The PDK used here is IHP SG13G2 with a modified .lib file: the timing, capacitance and power values were changed, while the .lef, .gds and wire RC files are unchanged. All results below are for the modified .lib, and differ from what the original PDK gives.

`config.mk`:
```
export PLATFORM = ihp-sg13g2
export DESIGN_NAME = sm_clk_wake_sched
export DESIGN_NICKNAME = d
export VERILOG_FILES = /design/src/rtl/sm_clk_wake_sched.sv
export SDC_FILE = /design/constraint.sdc
export NUM_CORES = 1
export LEC_CHECK = 0
export BUFFER_PORTS_ARGS = -buffer_cell sg13g2_buf_2
export CORE_MARGIN = 20
export CORE_UTILIZATION = 55
export CTS_BUF_LIST = sg13g2_buf_4 sg13g2_buf_8 sg13g2_buf_16
export DETAILED_ROUTE_END_ITERATION = 7
export LIB_FILES = /design/modified/sg13g2_stdcell_typ_1p20V_25C.lib
export PLACE_DENSITY = 0.77
export SLEW_MARGIN = 20
export SYNTH_ARGS = -nofsm -noshare
export SYNTH_HDL_FRONTEND = slang
export SYNTH_SLANG_ARGS = --single-unit
```
`constraint.sdc`:
```
create_clock -name clk -period 3.8 [get_ports clk]
set_input_delay 0.76 -clock clk [delete_from_list [all_inputs] [get_ports clk]]
set_output_delay 0.76 -clock clk [all_outputs]
set_load 0.005 [all_outputs]
```
`src/rtl/sm_clk_wake_sched.sv`:
```
// Per-SM clock-enable scheduler: idle-timeout gating plus round-robin,
// rate-limited wake grants. Optional debug override: SM_CLK_FORCE_ON_EN.
//
// Per-SM state (clk_en[i])
//   state | meaning
//   OFF   | clock gated; activity or wake_pend raises a wake request
//   ON    | clock running; idle counter counts toward IDLE_THRESH
module sm_clk_wake_sched #(
  parameter int NUM_SM      = 4,
  parameter int IDLE_THRESH = 1024,
  parameter int CNT_W       = 16,
  parameter int WAKE_GAP    = 8
) (
  input  logic              clk,
  input  logic              rstn,
  input  logic [NUM_SM-1:0] activity,
`ifdef SM_CLK_FORCE_ON_EN
  input  logic              force_on,
`endif
  output logic [NUM_SM-1:0] clk_en,
  output logic [NUM_SM-1:0] wake_pend
);

  localparam int PTR_W = $clog2(NUM_SM);

  logic [CNT_W-1:0] idle_cnt [NUM_SM];
  logic [PTR_W-1:0] rr_ptr;
  logic [PTR_W-1:0] rr_next;
  logic [7:0]       gap_cnt;
  logic [NUM_SM-1:0] req;
  logic [NUM_SM-1:0] grant;
  logic             grant_any;

  // Only gated SMs compete for a wake slot.
  assign req = ~clk_en & (wake_pend | activity);

  always_comb begin
    int idx;
    logic [PTR_W-1:0] idx_p;
    idx       = 0;
    idx_p     = '0;
    grant     = '0;
    grant_any = 1'b0;
    rr_next   = rr_ptr;
    if (gap_cnt == 8'd0) begin
      for (int k = 0; k < NUM_SM; k++) begin
        idx = int'(rr_ptr) + k;
        if (idx >= NUM_SM) idx = idx - NUM_SM;
        idx_p = PTR_W'(idx);
        if (!grant_any && req[idx_p]) begin
          grant_any    = 1'b1;
          grant[idx_p] = 1'b1;
          rr_next      = (idx == NUM_SM - 1) ? '0 : PTR_W'(idx + 1);
        end
      end
    end
  end

  always_ff @(posedge clk or negedge rstn) begin
    if (!rstn) begin
      clk_en    <= '0;
      wake_pend <= '0;
      rr_ptr    <= '0;
      gap_cnt   <= 8'd0;
      for (int i = 0; i < NUM_SM; i++) idle_cnt[i] <= '0;
    end else begin
`ifdef SM_CLK_FORCE_ON_EN
      if (force_on) begin
        clk_en    <= '1;
        wake_pend <= '0;
        gap_cnt   <= 8'd0;
        for (int i = 0; i < NUM_SM; i++) idle_cnt[i] <= '0;
      end else begin
`endif
        for (int i = 0; i < NUM_SM; i++) begin
          if (clk_en[i]) begin
            // Activity beats the threshold check; the counter never wraps.
            if (activity[i])
              idle_cnt[i] <= '0;
            else if (idle_cnt[i] < CNT_W'(IDLE_THRESH))
              idle_cnt[i] <= idle_cnt[i] + 1'b1;
            else
              clk_en[i] <= 1'b0;
          end else if (grant[i]) begin
            clk_en[i]    <= 1'b1;
            idle_cnt[i]  <= '0;
            wake_pend[i] <= 1'b0;
          end else if (req[i]) begin
            wake_pend[i] <= 1'b1;
          end
        end
        if (grant_any) begin
          gap_cnt <= 8'(WAKE_GAP - 1);
          rr_ptr  <= rr_next;
        end else if (gap_cnt != 8'd0) begin
          gap_cnt <= gap_cnt - 8'd1;
        end
`ifdef SM_CLK_FORCE_ON_EN
      end
`endif
    end
  end

endmodule

```
`ihp-sg13g2_excerpts/config.mk`:
```
# Excerpt of ihp-sg13g2/config.mk
# The design's config.mk overrides what is set with ?=.
export DONT_USE_CELLS += \
sg13g2_lgcp_1 \
sg13g2_sighold \
sg13g2_slgcp_1 \
sg13g2_dfrbp_2
export IO_PLACER_V ?= Metal2
export IO_PLACER_H ?= Metal3
export CORE_MARGIN ?= 17.5
export PLACE_DENSITY ?= 0.65
export MIN_ROUTING_LAYER    ?= Metal2
export MAX_ROUTING_LAYER    ?= Metal5
```
`ihp-sg13g2_excerpts/tech.lef`:
```
# Excerpt of ihp-sg13g2/lef/sg13g2_tech.lef
LAYER Metal1
  TYPE ROUTING ;
  DIRECTION HORIZONTAL ;
  PITCH 0.42 ;
  WIDTH 0.16 ;
END Metal1
LAYER Metal2
  TYPE ROUTING ;
  DIRECTION VERTICAL ;
  PITCH 0.48 ;
  WIDTH 0.20 ;
END Metal2
LAYER Metal3
  TYPE ROUTING ;
  DIRECTION HORIZONTAL ;
  PITCH 0.42 ;
  WIDTH 0.20 ;
END Metal3
LAYER Metal4
  TYPE ROUTING ;
  DIRECTION VERTICAL ;
  PITCH 0.48 ;
  WIDTH 0.20 ;
END Metal4
LAYER Metal5
  TYPE ROUTING ;
  DIRECTION HORIZONTAL ;
  PITCH 0.42 ;
  WIDTH 0.20 ;
END Metal5
# Excerpt of ihp-sg13g2/lef/sg13g2_stdcell.lef
SITE CoreSite
  CLASS CORE ;
  SIZE 0.48 BY 3.78 ;
END CoreSite
```
`ihp-sg13g2_excerpts/setRC.tcl`:
```
# Excerpt of ihp-sg13g2/setRC.tcl
# Resistance in kohm and capacitance in pF, per um of wire. Final timing uses extracted values instead.
set_layer_rc -layer Metal2 -resistance 2.53519E-03 -capacitance 1.69121E-04
set_layer_rc -layer Metal3 -resistance 1.54329E-03 -capacitance 1.82832E-04
set_layer_rc -layer Metal4 -resistance 6.31424E-04 -capacitance 1.66454E-04
set_layer_rc -layer Metal5 -resistance 6.84051E-04 -capacitance 8.57431E-05
set_wire_rc -signal -resistance 2.07259E-03 -capacitance 1.73072E-04
set_wire_rc -clock -resistance 2.48603E-03 -capacitance 1.44812E-04
```
`ihp-sg13g2_excerpts/modified/cells.lib`:
```
/* modified .lib: these are not the original PDK's values */
/* Excerpt of the modified library that the flow read. Cells: for some kinds of gate, the type with
   the most instances after synthesis of the first run. Some cells of the worst setup path after
   synthesis of the first run are included. Some of that path's arcs have their delay table, with
   only the index points near the path's slews and loads. Where several tables fit an arc's edges,
   the slowest sets its delay; tables that set no delay on this path are left out. Further tables
   are examples, with their first few index points only. Other cells, attributes and tables are
   omitted. */
/* /design/modified/sg13g2_stdcell_typ_1p20V_25C.lib (modified) */
library (sg13g2_stdcell_typ_1p20V_25C) {
  delay_model : table_lookup;
  capacitive_load_unit (1,pf);
  leakage_power_unit : "1pW";
  time_unit : "1ns";
  voltage_unit : "1V";
  nom_voltage : 1.2;
  power_lut_template (POWER_7x7ds1) {
    variable_1 : input_transition_time;
    variable_2 : total_output_net_capacitance;
  }
  lu_table_template (TIMING_DELAY_7x7ds1) {
    variable_1 : input_net_transition;
    variable_2 : total_output_net_capacitance;
  }
  power_lut_template (passive_POWER_7x1ds1) {
    variable_1 : input_transition_time;
  }
  cell (sg13g2_a21oi_1) {
    area : 9.072;
    cell_leakage_power : 154.544;
    pin (Y) {
      direction : "output";
      function : "!((A1*A2)+B1)";
      max_capacitance : 0.3;
    }
    pin (A1) {
      direction : "input";
      capacitance : 0.00382768;
      rise_capacitance : 0.00379212;
      fall_capacitance : 0.00386324;
    }
    pin (A2) {
      direction : "input";
      capacitance : 0.00387285;
      rise_capacitance : 0.00393169;
      fall_capacitance : 0.00381401;
    }
    pin (B1) {
      direction : "input";
      capacitance : 0.00365543;
      rise_capacitance : 0.00374498;
      fall_capacitance : 0.00356589;
    }
  }
  cell (sg13g2_a221oi_1) {
    area : 14.5152;
    pin (Y) {
      direction : "output";
      function : "!((A1*A2)+(B1*B2)+C1)";
      max_capacitance : 0.3;
      timing () {
        related_pin : "C1";
        timing_sense : negative_unate;
        timing_type : combinational;
        when : "(!A1 * !A2 * B1 * !B2)";
        cell_fall (TIMING_DELAY_7x7ds1) {
          index_1 ("0.0186, 0.0966");
          index_2 ("0.001, 0.0234, 0.039");
          values ( \
            "0.0206362, 0.0628605, 0.0912873", \
            "0.0412019, 0.101058, 0.131763" \
          );
        }
      }
    }
    pin (A1) {
      direction : "input";
      capacitance : 0.00376752;
      rise_capacitance : 0.00373539;
      fall_capacitance : 0.00379965;
    }
    pin (A2) {
      direction : "input";
      capacitance : 0.00381314;
      rise_capacitance : 0.00387447;
      fall_capacitance : 0.00375182;
    }
    pin (B1) {
      direction : "input";
      capacitance : 0.00371415;
      rise_capacitance : 0.00370359;
      fall_capacitance : 0.00372472;
    }
    pin (B2) {
      direction : "input";
      capacitance : 0.00383615;
      rise_capacitance : 0.00391827;
      fall_capacitance : 0.00375404;
    }
    pin (C1) {
      direction : "input";
      capacitance : 0.00362699;
      rise_capacitance : 0.00372538;
      fall_capacitance : 0.00352861;
    }
  }
  cell (sg13g2_and2_1) {
    area : 9.072;
    cell_leakage_power : 229.809;
    pin (X) {
      direction : "output";
      function : "(A*B)";
      max_capacitance : 0.3;
    }
    pin (A) {
      direction : "input";
      capacitance : 0.0031782;
      rise_capacitance : 0.00318046;
      fall_capacitance : 0.00317593;
    }
    pin (B) {
      direction : "input";
      capacitance : 0.00317015;
      rise_capacitance : 0.00323687;
      fall_capacitance : 0.00310343;
    }
  }
  cell (sg13g2_and4_1) {
    area : 14.5152;
    pin (X) {
      direction : "output";
      function : "(A*B*C*D)";
      max_capacitance : 0.3;
      timing () {
        related_pin : "D";
        timing_sense : positive_unate;
        timing_type : combinational;
        cell_rise (TIMING_DELAY_7x7ds1) {
          index_1 ("0.0186, 0.0966, 0.174");
          index_2 ("0.001, 0.0234");
          values ( \
            "0.175983, 0.280369", \
            "0.2112, 0.316068", \
            "0.237065, 0.343252" \
          );
        }
      }
    }
    pin (A) {
      direction : "input";
      capacitance : 0.00296221;
      rise_capacitance : 0.0029455;
      fall_capacitance : 0.00297893;
    }
    pin (B) {
      direction : "input";
      capacitance : 0.00311974;
      rise_capacitance : 0.00316282;
      fall_capacitance : 0.00307664;
    }
    pin (C) {
      direction : "input";
      capacitance : 0.00311399;
      rise_capacitance : 0.00316871;
      fall_capacitance : 0.00305926;
    }
    pin (D) {
      direction : "input";
      capacitance : 0.00312394;
      rise_capacitance : 0.00319046;
      fall_capacitance : 0.0030574;
    }
  }
  cell (sg13g2_buf_1) {
    area : 7.2576;
    cell_leakage_power : 125.761;
    pin (X) {
      direction : "output";
      function : "A";
      max_capacitance : 0.3;
    }
    pin (A) {
      direction : "input";
      capacitance : 0.00348562;
      rise_capacitance : 0.0035308;
      fall_capacitance : 0.00344044;
    }
  }
  cell (sg13g2_buf_2) {
    area : 9.072;
    pin (X) {
      direction : "output";
      function : "A";
      max_capacitance : 0.6;
      timing () {
        related_pin : "A";
        timing_sense : positive_unate;
        timing_type : combinational;
        cell_fall (TIMING_DELAY_7x7ds1) {
          index_1 ("0.0186, 0.0966");
          index_2 ("0.001, 0.0468");
          values ( \
            "0.0482277, 0.0968287", \
            "0.0768897, 0.126518" \
          );
        }
      }
    }
    pin (A) {
      direction : "input";
      capacitance : 0.00403366;
      rise_capacitance : 0.00410102;
      fall_capacitance : 0.0039663;
    }
  }
  cell (sg13g2_dfrbpq_1) {
    area : 48.9888;
    cell_leakage_power : 730.038;
    pin (Q) {
      direction : "output";
      function : "IQ";
      max_capacitance : 0.3;
      timing () {
        related_pin : "CLK";
        timing_sense : non_unate;
        timing_type : rising_edge;
        cell_rise (TIMING_DELAY_7x7ds1) {
          index_1 ("0.0186, 0.0966");
          index_2 ("0.001, 0.0234");
          values ( \
            "0.182885, 0.259221", \
            "0.226843, 0.303851" \
          );
        }
      }
    }
    pin (CLK) {
      direction : "input";
      capacitance : 0.00393295;
      rise_capacitance : 0.00421648;
      fall_capacitance : 0.00360216;
      internal_power () {
        rise_power (passive_POWER_7x1ds1) {
          index_1 ("0.0186, 0.0966, 0.174");
          values ( \
            "0.0152446, 0.0147115, 0.0147479" \
          );
        }
      }
    }
    pin (D) {
      direction : "input";
      capacitance : 0.00201586;
      rise_capacitance : 0.00200153;
      fall_capacitance : 0.0020302;
    }
    pin (RESET_B) {
      direction : "input";
      capacitance : 0.00722306;
      rise_capacitance : 0.00723716;
      fall_capacitance : 0.0072113;
    }
    ff (IQ,IQN) {
      clear : "RESET_B'";
      clocked_on : "CLK";
      next_state : "D";
    }
  }
  cell (sg13g2_inv_1) {
    area : 5.4432;
    cell_leakage_power : 91.9847;
    pin (Y) {
      direction : "output";
      function : "!(A)";
      max_capacitance : 0.3;
      timing () {
        related_pin : "A";
        timing_sense : negative_unate;
        timing_type : combinational;
        cell_rise (TIMING_DELAY_7x7ds1) {
          index_1 ("0.0186, 0.0966, 0.174");
          index_2 ("0.001, 0.0234, 0.039");
          values ( \
            "0.01748, 0.0721624, 0.108916", \
            "0.0338584, 0.108272, 0.146491", \
            "0.0420404, 0.136876, 0.179551" \
          );
        }
      }
    }
    pin (A) {
      direction : "input";
      capacitance : 0.00344094;
      rise_capacitance : 0.00350304;
      fall_capacitance : 0.00337885;
    }
  }
  cell (sg13g2_mux2_1) {
    area : 18.144;
    cell_leakage_power : 310.387;
    pin (X) {
      direction : "output";
      function : "(!S*A0)+(S*A1)";
      max_capacitance : 0.3;
      timing () {
        related_pin : "A1";
        timing_sense : positive_unate;
        timing_type : combinational;
        cell_fall (TIMING_DELAY_7x7ds1) {
          index_1 ("0.0186, 0.0966, 0.174");
          index_2 ("0.001, 0.0234");
          values ( \
            "0.119302, 0.211275", \
            "0.15827, 0.251458", \
            "0.18782, 0.283621" \
          );
        }
      }
    }
    pin (A0) {
      direction : "input";
      capacitance : 0.00339227;
      rise_capacitance : 0.00344407;
      fall_capacitance : 0.00334046;
    }
    pin (A1) {
      direction : "input";
      capacitance : 0.00351922;
      rise_capacitance : 0.00357082;
      fall_capacitance : 0.00346763;
    }
    pin (S) {
      direction : "input";
      capacitance : 0.00616138;
      rise_capacitance : 0.00621784;
      fall_capacitance : 0.00610492;
    }
  }
  cell (sg13g2_nand2_1) {
    area : 7.2576;
    cell_leakage_power : 142.18;
    pin (Y) {
      direction : "output";
      function : "!(A*B)";
      max_capacitance : 0.3;
      timing () {
        related_pin : "A";
        timing_sense : negative_unate;
        timing_type : combinational;
        cell_rise (TIMING_DELAY_7x7ds1) {
          index_1 ("0.0186, 0.0966, 0.174");
          index_2 ("0.001, 0.0234");
          values ( \
            "0.0197647, 0.0755685", \
            "0.0380239, 0.112676", \
            "0.047136, 0.142078" \
          );
        }
      }
    }
    pin (A) {
      direction : "input";
      capacitance : 0.0031168;
      rise_capacitance : 0.00316185;
      fall_capacitance : 0.00307176;
    }
    pin (B) {
      direction : "input";
      capacitance : 0.00321637;
      rise_capacitance : 0.00334371;
      fall_capacitance : 0.00308902;
    }
  }
  cell (sg13g2_nor2_1) {
    area : 7.2576;
    cell_leakage_power : 144.287;
    pin (Y) {
      direction : "output";
      function : "!(A+B)";
      max_capacitance : 0.3;
      timing () {
        related_pin : "A";
        timing_sense : negative_unate;
        timing_type : combinational;
        cell_rise (TIMING_DELAY_7x7ds1) {
          index_1 ("0.0186, 0.0966");
          index_2 ("0.001, 0.0234");
          values ( \
            "0.0343973, 0.141792", \
            "0.0538007, 0.167313" \
          );
        }
      }
      internal_power () {
        related_pin : "B";
        rise_power (POWER_7x7ds1) {
          index_1 ("0.0186, 0.0966");
          index_2 ("0.001, 0.0234, 0.039");
          values ( \
            "0.0021685, 0.0025741, 0.00257653", \
            "0.00208752, 0.0023282, 0.00236268" \
          );
        }
      }
    }
    pin (A) {
      direction : "input";
      capacitance : 0.00410492;
      rise_capacitance : 0.00406644;
      fall_capacitance : 0.00414339;
    }
    pin (B) {
      direction : "input";
      capacitance : 0.00394073;
      rise_capacitance : 0.00404024;
      fall_capacitance : 0.00384121;
    }
  }
  cell (sg13g2_o21ai_1) {
    area : 9.072;
    cell_leakage_power : 235.55;
    pin (Y) {
      direction : "output";
      function : "!((A1+A2)*B1)";
      max_capacitance : 0.3;
      timing () {
        related_pin : "A1";
        timing_sense : negative_unate;
        timing_type : combinational;
        cell_rise (TIMING_DELAY_7x7ds1) {
          index_1 ("0.0186, 0.0966, 0.174");
          index_2 ("0.001, 0.0234");
          values ( \
            "0.0487943, 0.163248", \
            "0.0696043, 0.186903", \
            "0.0831353, 0.207148" \
          );
        }
      }
      internal_power () {
        related_pin : "B1";
        rise_power (POWER_7x7ds1) {
          index_1 ("0.0186, 0.0966");
          index_2 ("0.001, 0.0234");
          values ( \
            "0.00177792, 0.00231708", \
            "0.00161691, 0.00206929" \
          );
        }
      }
    }
    pin (A1) {
      direction : "input";
      capacitance : 0.00488875;
      rise_capacitance : 0.00502306;
      fall_capacitance : 0.00475443;
    }
    pin (A2) {
      direction : "input";
      capacitance : 0.00484387;
      rise_capacitance : 0.00511493;
      fall_capacitance : 0.00457281;
    }
    pin (B1) {
      direction : "input";
      capacitance : 0.00465396;
      rise_capacitance : 0.00478445;
      fall_capacitance : 0.00452348;
    }
  }
  cell (sg13g2_or2_1) {
    area : 9.072;
    cell_leakage_power : 132.129;
    pin (X) {
      direction : "output";
      function : "(A+B)";
      max_capacitance : 0.3;
      timing () {
        related_pin : "A";
        timing_sense : positive_unate;
        timing_type : combinational;
        cell_fall (TIMING_DELAY_7x7ds1) {
          index_1 ("0.0186, 0.0966");
          index_2 ("0.001, 0.0234");
          values ( \
            "0.091801, 0.155802", \
            "0.120867, 0.185682" \
          );
        }
      }
    }
    pin (A) {
      direction : "input";
      capacitance : 0.00254281;
      rise_capacitance : 0.00253308;
      fall_capacitance : 0.00255254;
    }
    pin (B) {
      direction : "input";
      capacitance : 0.00236603;
      rise_capacitance : 0.00241943;
      fall_capacitance : 0.00231263;
    }
  }
  cell (sg13g2_xnor2_1) {
    area : 14.5152;
    cell_leakage_power : 381.743;
    pin (Y) {
      direction : "output";
      function : "!(A^B)";
      max_capacitance : 0.3;
      timing () {
        related_pin : "A";
        timing_sense : non_unate;
        timing_type : combinational;
        cell_rise (TIMING_DELAY_7x7ds1) {
          index_1 ("0.0186, 0.0966");
          index_2 ("0.001, 0.0234");
          values ( \
            "0.0511323, 0.17523", \
            "0.0770215, 0.205468" \
          );
        }
      }
    }
    pin (A) {
      direction : "input";
      capacitance : 0.00843268;
      rise_capacitance : 0.00848247;
      fall_capacitance : 0.0083829;
    }
    pin (B) {
      direction : "input";
      capacitance : 0.00763247;
      rise_capacitance : 0.00766441;
      fall_capacitance : 0.00760052;
    }
  }
}
```
(results with the modified .lib)
The excerpt's cells in the synthesized netlist of the first run
{"lib_cell": "dfrbpq_1", "n": 82, "area_um2": 4017.1}
{"lib_cell": "o21ai_1", "n": 49, "area_um2": 444.5}
{"lib_cell": "nor2_1", "n": 48, "area_um2": 348.4}
{"lib_cell": "nand2_1", "n": 40, "area_um2": 290.3}
{"lib_cell": "a21oi_1", "n": 34, "area_um2": 308.4}
{"lib_cell": "inv_1", "n": 30, "area_um2": 163.3}
{"lib_cell": "and2_1", "n": 21, "area_um2": 190.5}
{"lib_cell": "or2_1", "n": 18, "area_um2": 163.3}
{"lib_cell": "buf_1", "n": 10, "area_um2": 72.6}
{"lib_cell": "buf_2", "n": 8, "area_um2": 72.6}
{"lib_cell": "mux2_1", "n": 7, "area_um2": 127.0}
{"lib_cell": "and4_1", "n": 6, "area_um2": 87.1}
{"lib_cell": "xnor2_1", "n": 5, "area_um2": 72.6}
{"lib_cell": "a221oi_1", "n": 4, "area_um2": 58.1}
{"lib_cell": "types not in the excerpt (17)", "n": 117, "area_um2": 1271.7}
{"lib_cell": "all cells", "n": 479, "area_um2": 7687.4}

Slew, load and delay along the worst setup path after synthesis of the first run
No wires, ideal clock.
{"block": "synth_launch", "kind": "input to register", "port_arrival_ns": 0.7600}
{"lib_cell": "buf_4", "pins": "A to X", "edge_in_out": "fall to fall", "in_slew_ns": 0.0000, "output_load_pF": 0.0337, "arc_delay_ns": 0.0601}
{"lib_cell": "or2_1", "pins": "A to X", "edge_in_out": "fall to fall", "in_slew_ns": 0.0313, "output_load_pF": 0.0040, "arc_delay_ns": 0.1050}
{"lib_cell": "buf_2", "pins": "A to X", "edge_in_out": "fall to fall", "in_slew_ns": 0.0315, "output_load_pF": 0.0138, "arc_delay_ns": 0.0666}
{"lib_cell": "a221oi_1", "pins": "B2 to Y", "edge_in_out": "fall to rise", "in_slew_ns": 0.0273, "output_load_pF": 0.0066, "arc_delay_ns": 0.1317}
{"lib_cell": "and4_1", "pins": "D to X", "edge_in_out": "rise to rise", "in_slew_ns": 0.1243, "output_load_pF": 0.0074, "arc_delay_ns": 0.2508}
{"lib_cell": "a221oi_1", "pins": "C1 to Y", "edge_in_out": "rise to fall", "in_slew_ns": 0.0718, "output_load_pF": 0.0034, "arc_delay_ns": 0.0406}
{"lib_cell": "buf_1", "pins": "A to X", "edge_in_out": "fall to fall", "in_slew_ns": 0.0668, "output_load_pF": 0.0250, "arc_delay_ns": 0.1047}
{"lib_cell": "and2_1", "pins": "B to X", "edge_in_out": "fall to fall", "in_slew_ns": 0.0670, "output_load_pF": 0.0035, "arc_delay_ns": 0.1134}
{"lib_cell": "mux2_1", "pins": "A1 to X", "edge_in_out": "fall to fall", "in_slew_ns": 0.0299, "output_load_pF": 0.0020, "arc_delay_ns": 0.1292}
{"block": "synth_path_end", "t_arrival_ns": 1.7622, "required_ns": 3.6537, "slack_ns": 1.8916}

(results with the modified .lib)
==> results.sh, run 1 <==
export IMPL_clkLatencyLatePin_ns=0.45
export IMPL_crit_start="clk_en[2]"
export IMPL_synth_most_common_cell="dfrbpq_1"
export IMPL_skew_ns=0.00858
export IMPL_pwr_density_cell_mw_per_mm2=443
export IMPL_antenna_found_initial=0
export IMPL_setup_viol=0
export IMPL_die_w_um=158
export IMPL_grt_ovfl_total=0
export IMPL_p_leak_nw=715
export IMPL_drcViolationCount=0
export IMPL_grt_start_max_net_pins=17
export IMPL_crit_arrival_ns=0.94
export IMPL_slew_headroom_pct=82.3
export IMPL_tapCellCount=0
export IMPL_crit_cells=2
export IMPL_fillers=665
export IMPL_ys_seq_elements=82
export IMPL_synth_yosys_seq_area_share_pct=52.3
export IMPL_port_buffers=13
export IMPL_cts_resized=0
export IMPL_criticalPathCategory="reg -> out"
export IMPL_synth_top_cell_by_area="dfrbpq_1"
export IMPL_tightest_slew_ns=0.445
export IMPL_ant_nets=0
export IMPL_outcome="finished, violations left"
export IMPL_vdd_ir_drop_max_mv=5.31
export IMPL_cts_tree="done"
export IMPL_cp_max_fo=6
export IMPL_fanout_violations=1
export IMPL_syn_avg_cell_area_um2=16.0
export IMPL_synth_common_cells="dfrbpq_1 (82), o21ai_1 (49), nor2_1 (48)"
export IMPL_start_util_pct=57.6
export IMPL_nNetsFinal=521
export IMPL_fmaxAchievable_mhz=587
export IMPL_num_vias=3499
export IMPL_grt_pass1_wl_mm=20.0
export IMPL_synth_nets=485
export IMPL_yosysTopAreaCellShare_pct=52.3
export IMPL_reg2reg_to="idle_cnt[9]"
export IMPL_end_kind="output port"
export IMPL_maxCapViolCount=0
export IMPL_cp_endpoint="clk_en[2]"
export IMPL_violations="max-fanout violations"
export IMPL_hold_viol_final=0
export IMPL_crit_buf_inv=2
export IMPL_clk_pin_slew_ns=0.03
export IMPL_cts_setup_buffers=0
export IMPL_ioPinCount=14
export IMPL_drv_slew=0
export IMPL_coreArea_mm2=0.0133
export IMPL_r2r_slack_ns=2.15
export IMPL_hp_class="reg -> reg"
export IMPL_track_usage_pct=6.91
export IMPL_slowest_delay_ns=0.26
export IMPL_fp_dieH_um=158
export IMPL_grt_pass1_vias=3431
export IMPL_r2r_start="gap_cnt[5]"
export IMPL_routed_wirelength_mm=11.8
export IMPL_finalSetupTns_ns=0
export IMPL_drt_initial_drc_count=178
export IMPL_hold_slack_ns=0.316
export IMPL_gp_congestion=0.466
export IMPL_rows=30
export IMPL_synth_area_mm2=0.00769
export IMPL_dieArea_mm2=0.0250
export IMPL_synthTopCellsByArea="dfrbpq_1 (52%), o21ai_1 (5.8%), nor2_1 (4.5%), a21oi_1 (4.0%), nand2_1 (3.8%)"
export IMPL_start_kind="flop"
export IMPL_root_buffer="buf_4"
export IMPL_min_period_ns=1.70
export IMPL_drive_gt1_share_pct=6.45
export IMPL_timing_final_crit_share_pct=44.9
export IMPL_synth_flop_cell="dfrbpq_1"
export IMPL_vias_per_cell=6.64
export IMPL_crit_chain="buf_1 -> buf_2"
export IMPL_synthToLayoutAreaGrowth_pct=12.2
export IMPL_cts_sinks=82
export IMPL_cp_top_family="flip-flops"
export IMPL_antenna_cells=0
export IMPL_dp_hpwl_mm=8.73
export IMPL_yosys_warnings=1
export IMPL_rsz0062_at_grt="false"
export IMPL_syn_inst=479
export IMPL_cts_hold_buffers=0
export IMPL_drt_wirelength_per_cell_um=22.3
export IMPL_dr_pass1_iters=4
export IMPL_ctsHtreeMaxLevel=4
export IMPL_cts_path_max_buffers=2
export IMPL_cts_made_buffers=17
export IMPL_yosysUniqueCellTypes=31
export IMPL_cp_required_ns=3.04
export IMPL_rr_worst_depth=6
export IMPL_slowest_stage="dfrbpq_1"
[logic make-up after synthesis]
group | after synthesis | share of synthesized area (%)
buffers and inverters | 49 | 4.20
multiplexers | 7 | 1.65
AO/OA/AOI/OAI | 109 | 14.1
AND/OR/NAND/NOR | 227 | 26.9
flip-flops | 82 | 52.3
XOR/XNOR | 5 | 0.944
[cell usage in the layout, fill, tap and decap left out, drive strengths merged, types with 11 or more instances in the layout]
master	instances
dfrbpq	82
or2	18
nor2	49
a21oi	35
and2	21
buf	53
nor3	18
a21o	16
nand3	17
nor4	12
nor2b	11
nand2	40
o21ai	49
inv	44
[power by group]
group          total (W)  switching, W  internal, W
Clock            0.00135      0.000375     0.000973
Combinational   0.000568      0.000374     0.000194
Sequential       0.00191     0.0000920      0.00182
Total            0.00383      0.000841      0.00298
[cell type report]
| cell class | count | area (µm²) | share of cell area, % |
|---|---|---|---|
| clock buffer | 17 | 740 | 8.58 |
| clock inverter | 14 | 76.2 | 0.883 |
| inverter | 30 | 163 | 1.89 |
| multi-input combinational | 348 | 3350 | 38.8 |
| sequential | 82 | 4020 | 46.6 |
| timing repair buffer | 36 | 285 | 3.30 |
[stage by stage]
step / setup WS, ns / total power, W / cells / util [%] / cell area, µm²
after floorplan: 1.89 / 0.00233 / 479 / - / 7690
after global routing: 2.02 / 0.00395 / 527 / 64.7 / 8630
after detailed placement: 1.69 / 0.00248 / 496 / 58.6 / 7810
after global placement: 1.76 / 0.00246 / 496 / 58.6 / 7810
final: 2.10 / 0.00383 / 527 / 64.7 / 8630
after CTS: 2.07 / 0.00384 / 527 / 64.7 / 8630
[sequential cells by signal (all words and copies together) (netlist names)]
name	flops
rr_ptr	2
wake_pend	4
clk_en	4
idle_cnt	64
gap_cnt	8
[worst min-delay path by stage]
stage	slack [ns]	start	depth (start not counted)	to
3_5_place_dp	0.31	idle_cnt[42]	2	idle_cnt[42]
2_1_floorplan	0.30	gap_cnt[0]	1	gap_cnt[0]
3_3_place_gp	0.31	idle_cnt[42]	2	idle_cnt[42]
5_1_grt	0.33	idle_cnt[42]	2	idle_cnt[42]
6_report	0.32	idle_cnt[42]	2	idle_cnt[42]
4_1_cts	0.32	idle_cnt[42]	2	idle_cnt[42]
[routing by layer]
layer / routed length [µm] / GRT usage (%) / up-vias
Metal4: 389 / 0.0557 / 4
Metal1: - / - / 1815
Metal5: 46 / 0 / -
Metal3: 4760 / 10.0 / 94
Metal2: 6580 / 18.6 / 1586
[worst register-to-register path: stages (launching register included)]
cell and delay (ns):
dfrbpq_1 0.24, or4_1 0.29, nor4_1 0.16, o21ai_1 0.12, o21ai_1 0.31, nor2b_1 0.17
mux2_1 0.22
No activity file was read; power rests on OpenSTA's default activity.
==> run 2, diff against run 1 <==
--- a/config.mk
+++ b/config.mk
@@ -5,13 +5,14 @@
 export SDC_FILE = /design/constraint.sdc
 export NUM_CORES = 1
 export LEC_CHECK = 0
+export ABC_AREA = 1
 export BUFFER_PORTS_ARGS = -buffer_cell sg13g2_buf_2
 export CORE_MARGIN = 20
 export CORE_UTILIZATION = 55
 export CTS_BUF_LIST = sg13g2_buf_4 sg13g2_buf_8 sg13g2_buf_16
 export DETAILED_ROUTE_END_ITERATION = 7
 export LIB_FILES = /design/modified/sg13g2_stdcell_typ_1p20V_25C.lib
-export PLACE_DENSITY = 0.77
+export PLACE_DENSITY = 0.79
 export SLEW_MARGIN = 20
 export SYNTH_ARGS = -nofsm -noshare
 export SYNTH_HDL_FRONTEND = slang
==> constraint.sdc (replaced) <==
create_clock -name clk -period 1.5 [get_ports clk]
set_input_delay 0.3 -clock clk [delete_from_list [all_inputs] [get_ports clk]]
set_output_delay 0.3 -clock clk [all_outputs]
set_load 0.005 [all_outputs]
(results with the modified .lib)
==> results.sh, run 2 <==
export IMPL_outcome="finished, violations left"
export IMPL_violations="max-fanout violations"
export IMPL_cts_path_max_buffers=2
export IMPL_cp_max_fo=8
export IMPL_setup_viol=0
export IMPL_antenna_found_initial=0
export IMPL_fmaxAchievable_mhz=687
export IMPL_p_leak_nw=713
export IMPL_track_usage_pct=7.30
export IMPL_drive_gt1_share_pct=16.9
export IMPL_grt_pass1_vias=3865
export IMPL_end_kind="flop"
export IMPL_grt_start_max_net_pins=17
export IMPL_crit_start="rr_ptr[1]"
export IMPL_criticalPathCategory="reg -> reg"
export IMPL_crit_arrival_ns=1.77
export IMPL_clk_pin_slew_ns=0.03
export IMPL_routed_wirelength_mm=13.2
export IMPL_synthToLayoutAreaGrowth_pct=17.6
export IMPL_grt_pass1_wl_mm=22.2
export IMPL_nNetsFinal=662
export IMPL_synth_area_mm2=0.00804
export IMPL_synth_nets=575
export IMPL_clkLatencyLatePin_ns=0.45
export IMPL_yosysTopAreaCellShare_pct=50.0
export IMPL_top_layer="Metal5"
export IMPL_fp_dieH_um=161
export IMPL_vias_per_cell=5.96
export IMPL_coreArea_mm2=0.0141
export IMPL_num_vias=3978
export IMPL_synth_common_cells="nand2_1 (142), dfrbpq_1 (82), nand3_1 (68)"
export IMPL_cts_hold_buffers=0
export IMPL_wl_metal3_mm=5.52
export IMPL_synth_top_cell_by_area="dfrbpq_1"
export IMPL_synthTopCellsByArea="dfrbpq_1 (50%), nand2_1 (13%), nand3_1 (7.7%), nor2_1 (5.6%), o21ai_1 (3.6%)"
export IMPL_ant_nets=0
export IMPL_drcViolationCount=0
export IMPL_cts_tree="done"
export IMPL_hold_slack_ns=0.102
export IMPL_syn_inst=569
export IMPL_finalSetupTns_ns=0
export IMPL_dieArea_mm2=0.0259
export IMPL_gp_congestion=0.472
export IMPL_ctsHtreeMaxLevel=4
export IMPL_dp_hpwl_mm=9.50
export IMPL_vdd_ir_drop_max_mv=18.3
export IMPL_metal4WireLength_um=499
export IMPL_die_w_um=161
export IMPL_slew_headroom_pct=84.9
export IMPL_rr_worst_depth=17
export IMPL_syn_avg_cell_area_um2=14.1
export IMPL_final_common_cell="nand2_1"
export IMPL_yosysUniqueCellTypes=25
export IMPL_drt_wirelength_per_cell_um=19.8
export IMPL_tapCellCount=0
export IMPL_tightest_slew_ns=0.379
export IMPL_ys_seq_elements=82
export IMPL_yosys_warnings=1
export IMPL_cp_required_ns=1.82
export IMPL_root_buffer="buf_4"
export IMPL_ioPinCount=14
export IMPL_synth_flop_cell="dfrbpq_1"
export IMPL_timing_final_crit_share_pct=97.1
export IMPL_top_register="idle_cnt"
export IMPL_start_util_pct=57.0
export IMPL_pwr_density_cell_mw_per_mm2=1080
export IMPL_min_period_ns=1.46
export IMPL_hold_viol_final=0
export IMPL_synth_most_common_cell="nand2_1"
export IMPL_final_cell_mix="nand2_1 (133), dfrbpq_1 (75), nand3_1 (68)"
export IMPL_synth_yosys_seq_area_share_pct=50.0
export IMPL_start_kind="flop"
export IMPL_skew_ns=0.00694
export IMPL_dr_pass1_iters=4
export IMPL_reg_top3="idle_cnt x64, gap_cnt x8"
export IMPL_fanout_violations=1
export IMPL_drt_initial_drc_count=192
export IMPL_cts_sinks=82
export IMPL_hp_class="in -> async"
export IMPL_grt_ovfl_total=0
export IMPL_cts_made_buffers=17
export IMPL_antenna_cells=0
export IMPL_largest_reg_flops=64
export IMPL_rows=31
export IMPL_maxCapViolCount=0
export IMPL_wl_metal2_mm=7.18
export IMPL_r2r_start="rr_ptr[1]"
export IMPL_port_buffers=13
export IMPL_drv_slew=0
run 2: final timing paths:
path | to | slack, ns
min in group clk | wake_pend[2] | 0.18
max in group asynchronous | idle_cnt[20] | 0.97
worst max register to register | idle_cnt[50] | 0.04
worst min register to register | gap_cnt[7] | 0.31
worst max-delay path | idle_cnt[50] | 0.04
worst min-delay path | idle_cnt[41] | 0.10
run 2: metrics by stage:
step                util [%]  instance area [µm²]  worst slack [ns]  power [W]  std cells
floorplan                  -                 8040             0.124    0.00606        569
global placement        60.2                 8500            0.0106    0.00658        631
detailed placement      60.2                 8500           -0.0375    0.00663        631
CTS                     66.0                 9320            0.0144     0.0101        662
global route            67.0                 9460           -0.0138     0.0106        668
finish                  67.0                 9460            0.0438     0.0102        668
run 2: final cells by class:
type | instances | area (µm²)
fill | 696 | 4660
timing repair buffer | 82 | 689
clock inverter | 14 | 76.2
clock buffer | 17 | 740
multi-input combinational | 414 | 3570
inverter | 59 | 348
sequential | 82 | 4030
run 2: repair_timing:
action,CTS,global route
endpoints found under the setup margin,1,64
setup buffers,0,6
pin swaps,0,7
resized for setup,1,33
run 2: critical path: stages (launching register included):
cell	delay, ns
dfrbpq_2	0.27
inv_4	0.05
nor2_2	0.07
nor2_2	0.06
inv_4	0.03
nand3_1	0.09
nand2_2	0.05
nand2_2	0.08
buf_1	0.09
nor3_1	0.09
nor2_1	0.04
nand2_1	0.04
nand2_2	0.05
nand2_2	0.05
nand2_2	0.05
buf_2	0.10
nand2_1	0.05
nand2_1	0.05
run 2: cells by family (layout without fill, tap and decap cells):
family | after synthesis | count (layout) | synth area share [%]
AND/OR/NAND/NOR | 365 | 365 | 37.8
flip-flops | 82 | 82 | 50.0
buffers and inverters | 73 | 172 | 6.25
AO/OA/AOI/OAI | 46 | 46 | 5.42
XOR/XNOR | 3 | 3 | 0.542
run 2: power breakdown:
| group | total (W) | switching (W) | internal, W |
|---|---|---|---|
| combinational | 0.00199 | 0.00125 | 0.000746 |
| sequential | 0.00481 | 0.000173 | 0.00463 |
| clock | 0.00344 | 0.000972 | 0.00247 |
| total | 0.0102 | 0.00239 | 0.00785 |
run 2: layer usage:
| layer | up-vias | global-route usage (%) |
|---|---|---|
| Metal1 | 2072 | - |
| Metal3 | 125 | 11.1 |
| Metal5 | - | 0 |
| Metal4 | 4 | 0.0877 |
| Metal2 | 1777 | 18.9 |
==> run 3, diff against run 2 <==
--- a/config.mk
+++ b/config.mk
@@ -7,12 +7,14 @@
 export LEC_CHECK = 0
 export ABC_AREA = 1
 export BUFFER_PORTS_ARGS = -buffer_cell sg13g2_buf_2
+export CELL_PAD_IN_SITES_DETAIL_PLACEMENT = 0
+export CELL_PAD_IN_SITES_GLOBAL_PLACEMENT = 1
 export CORE_MARGIN = 20
-export CORE_UTILIZATION = 55
+export CORE_UTILIZATION = 44
 export CTS_BUF_LIST = sg13g2_buf_4 sg13g2_buf_8 sg13g2_buf_16
 export DETAILED_ROUTE_END_ITERATION = 7
 export LIB_FILES = /design/modified/sg13g2_stdcell_typ_1p20V_25C.lib
-export PLACE_DENSITY = 0.79
+export PLACE_DENSITY = 0.8
 export SLEW_MARGIN = 20
 export SYNTH_ARGS = -nofsm -noshare
 export SYNTH_HDL_FRONTEND = slang
(results with the modified .lib)
==> results.sh, run 3 (same netlist as run 2, synthesis figures left out) <==
export IMPL_reg_top3="idle_cnt x64, gap_cnt x8"
export IMPL_rows=35
export IMPL_drt_wirelength_per_cell_um=19.0
export IMPL_rsz0062_at_grt="true"
export IMPL_clkPwrFrac_pct=33.7
export IMPL_dp_cells=640
export IMPL_largest_reg_flops=64
export IMPL_outcome="finished, violations left"
export IMPL_drive_gt1_share_pct=15.1
export IMPL_grt_ovfl_total=0
export IMPL_cts_path_max_buffers=2
export IMPL_fp_dieH_um=175
export IMPL_end_kind="flop"
export IMPL_p_leak_nw=1240
export IMPL_switching_share_pct=23.3
export IMPL_gp_congestion=0.465
export IMPL_cp_top_family="simple AND/OR/NAND/NOR gates"
export IMPL_utilization_pct=53.1
export IMPL_r2r_slack_ns=0.07
export IMPL_cts_tree="done"
export IMPL_drt_initial_drc_count=128
export IMPL_skew_ns=0.0130
export IMPL_p_int_w=0.00785
export IMPL_final_cell_mix="nand2_1 (137), dfrbpq_1 (78), nand3_1 (68)"
export IMPL_pwr_share_seq_pct=46.9
export IMPL_drcViolationCount=0
export IMPL_crit_top_cell="nand2_2"
export IMPL_drv_slew=0
export IMPL_antenna_found_initial=0
export IMPL_ant_nets=0
export IMPL_port_buffers=13
export IMPL_slowest_delay_ns=0.23
export IMPL_tightest_slew_ns=0.377
export IMPL_start_util_pct=45.1
export IMPL_crit_buf_inv=4
export IMPL_place_ws_ns=-0.00577
export IMPL_pwr_density_cell_mw_per_mm2=1080
export IMPL_final_common_cell="nand2_1"
export IMPL_tapCellCount=0
export IMPL_ctsHtreeMaxLevel=4
export IMPL_cp_required_ns=1.82
export IMPL_clkLatencyLatePin_ns=0.46
export IMPL_dieArea_mm2=0.0307
export IMPL_cts_hold_buffers=0
export IMPL_rr_worst_depth=16
export IMPL_combPwrFrac_pct=19.4
export IMPL_num_vias=3802
export IMPL_clk_pin_slew_ns=0.03
export IMPL_instances_no_fill=677
export IMPL_fmaxAchievable_mhz=697
export IMPL_start_kind="flop"
export IMPL_cts_made_buffers=17
export IMPL_crit_arrival_ns=1.75
export IMPL_min_period_ns=1.43
export IMPL_nNetsFinal=671
export IMPL_root_buffer="buf_4"
export IMPL_switchingPower_w=0.00238
export IMPL_dp_hpwl_mm=9.49
export IMPL_synthToLayoutAreaGrowth_pct=17.8
export IMPL_slowest_stage="dfrbpq_2"
export IMPL_r2r_start="rr_ptr[0]"
export IMPL_grt_pass1_wl_mm=21.1
export IMPL_fanout_violations=1
export IMPL_crit_chain="buf_2 -> nor2_2 -> nor2_2 -> nand3_1 -> nand2_2 -> nand2_2 -> buf_1 -> nor3_1 -> nor2_1 -> nand2_1 -> nand2_2 -> nand2_2 -> nand2_2 -> buf_1 -> inv_2 -> nor2_1"
export IMPL_ioPinCount=14
export IMPL_violations="max-fanout violations"
export IMPL_cts_sinks=82
export IMPL_setup_ws_ns=0.0651
export IMPL_hold_viol_final=0
export IMPL_track_usage_pct=5.76
export IMPL_reg2reg_to="idle_cnt[14]"
export IMPL_setup_viol=0
export IMPL_dr_pass1_iters=4
export IMPL_routed_wirelength_mm=12.9
export IMPL_hold_slack_ns=0.0984
export IMPL_hp_class="in -> async"
export IMPL_antenna_cells=0
export IMPL_vdd_ir_drop_max_mv=14.0
export IMPL_criticalPathCategory="reg -> reg"
export IMPL_coreArea_mm2=0.0178
export IMPL_top_register="idle_cnt"
export IMPL_maxCapViolCount=0
export IMPL_cp_max_fo=6
export IMPL_die_w_um=175
export IMPL_grt_start_max_net_pins=17
export IMPL_grt_pass1_vias=3814
export IMPL_timing_final_crit_share_pct=95.7
export IMPL_vias_per_cell=5.62
export IMPL_slew_headroom_pct=85.0
[run 3: cell types whose count changed in the layout (fill, tap and decap cells not counted), sizes merged]
cell	before	now
buf	99	108
[run 3: metal layers]
| layer | share of wire [%] | global-route usage [%] | wire length (µm) |
|---|---|---|---|
| Metal2 | 53 | 13.3 | 6830 |
| Metal3 | 45 | 9.91 | 5860 |
| Metal4 | 1.4 | 0.177 | 183 |
| Metal5 | 0.054 | 0 | 7 |
[run 3: power groups by stage]
stage | clock (W) | combinational (W) | sequential (W)
global placement | 0 | 0.00186 | 0.00481
floorplan | 0 | 0.00127 | 0.00479
global route | 0.00358 | 0.00218 | 0.00483
finish | 0.00345 | 0.00198 | 0.00480
detailed placement | 0 | 0.00187 | 0.00482
CTS | 0.00349 | 0.00188 | 0.00478
[run 3: worst max path at each step]
stage	start	endpoint	slack, ns	cells past startpoint
floorplan	rr_ptr[1]	idle_cnt[33]	0.12	16
global placement	activity[1]	idle_cnt[42]	-0.001	16
detailed placement	activity[1]	idle_cnt[2]	-0.006	16
CTS	rr_ptr[1]	idle_cnt[36]	0.009	14
global route	rr_ptr[0]	idle_cnt[14]	-0.02	16
finish	rr_ptr[0]	idle_cnt[14]	0.07	16
[run 3: timing repair]
item / CTS / global route
setup buffers: 0 / 6
endpoints found under the setup margin: 0 / 65
hold endpoints to repair: 0 / 0
resized for setup: 0 / 20
[run 3: worst reg2reg max path: cells and delay by family, from the launching register on]
| family | cells | stage delay (ns) |
|---|---|---|
| flip-flops | 1 | 0.23 |
| buffers and inverters | 4 | 0.32 |
| AND/OR/NAND/NOR | 12 | 0.78 |
[run 3: metrics by stage]
step / total power (W) / TNS [ns] / area [µm²]
floorplan: 0.00606 / 0 / 8040
global placement: 0.00668 / -0.00297 / 8560
detailed placement: 0.00670 / -0.0192 / 8560
CTS: 0.0102 / 0 / 9370
global route: 0.0106 / -0.0859 / 9480
finish: 0.0102 / 0 / 9480
[run 3: area by class of cell]
cell class	instances	area [µm²]
fillers	1024	8370
flip-flops and latches	82	4020
multi-input cells	414	3550
clock buffers	17	740
repair buffers	91	737
inverters	59	352
clock inverters	14	76.2
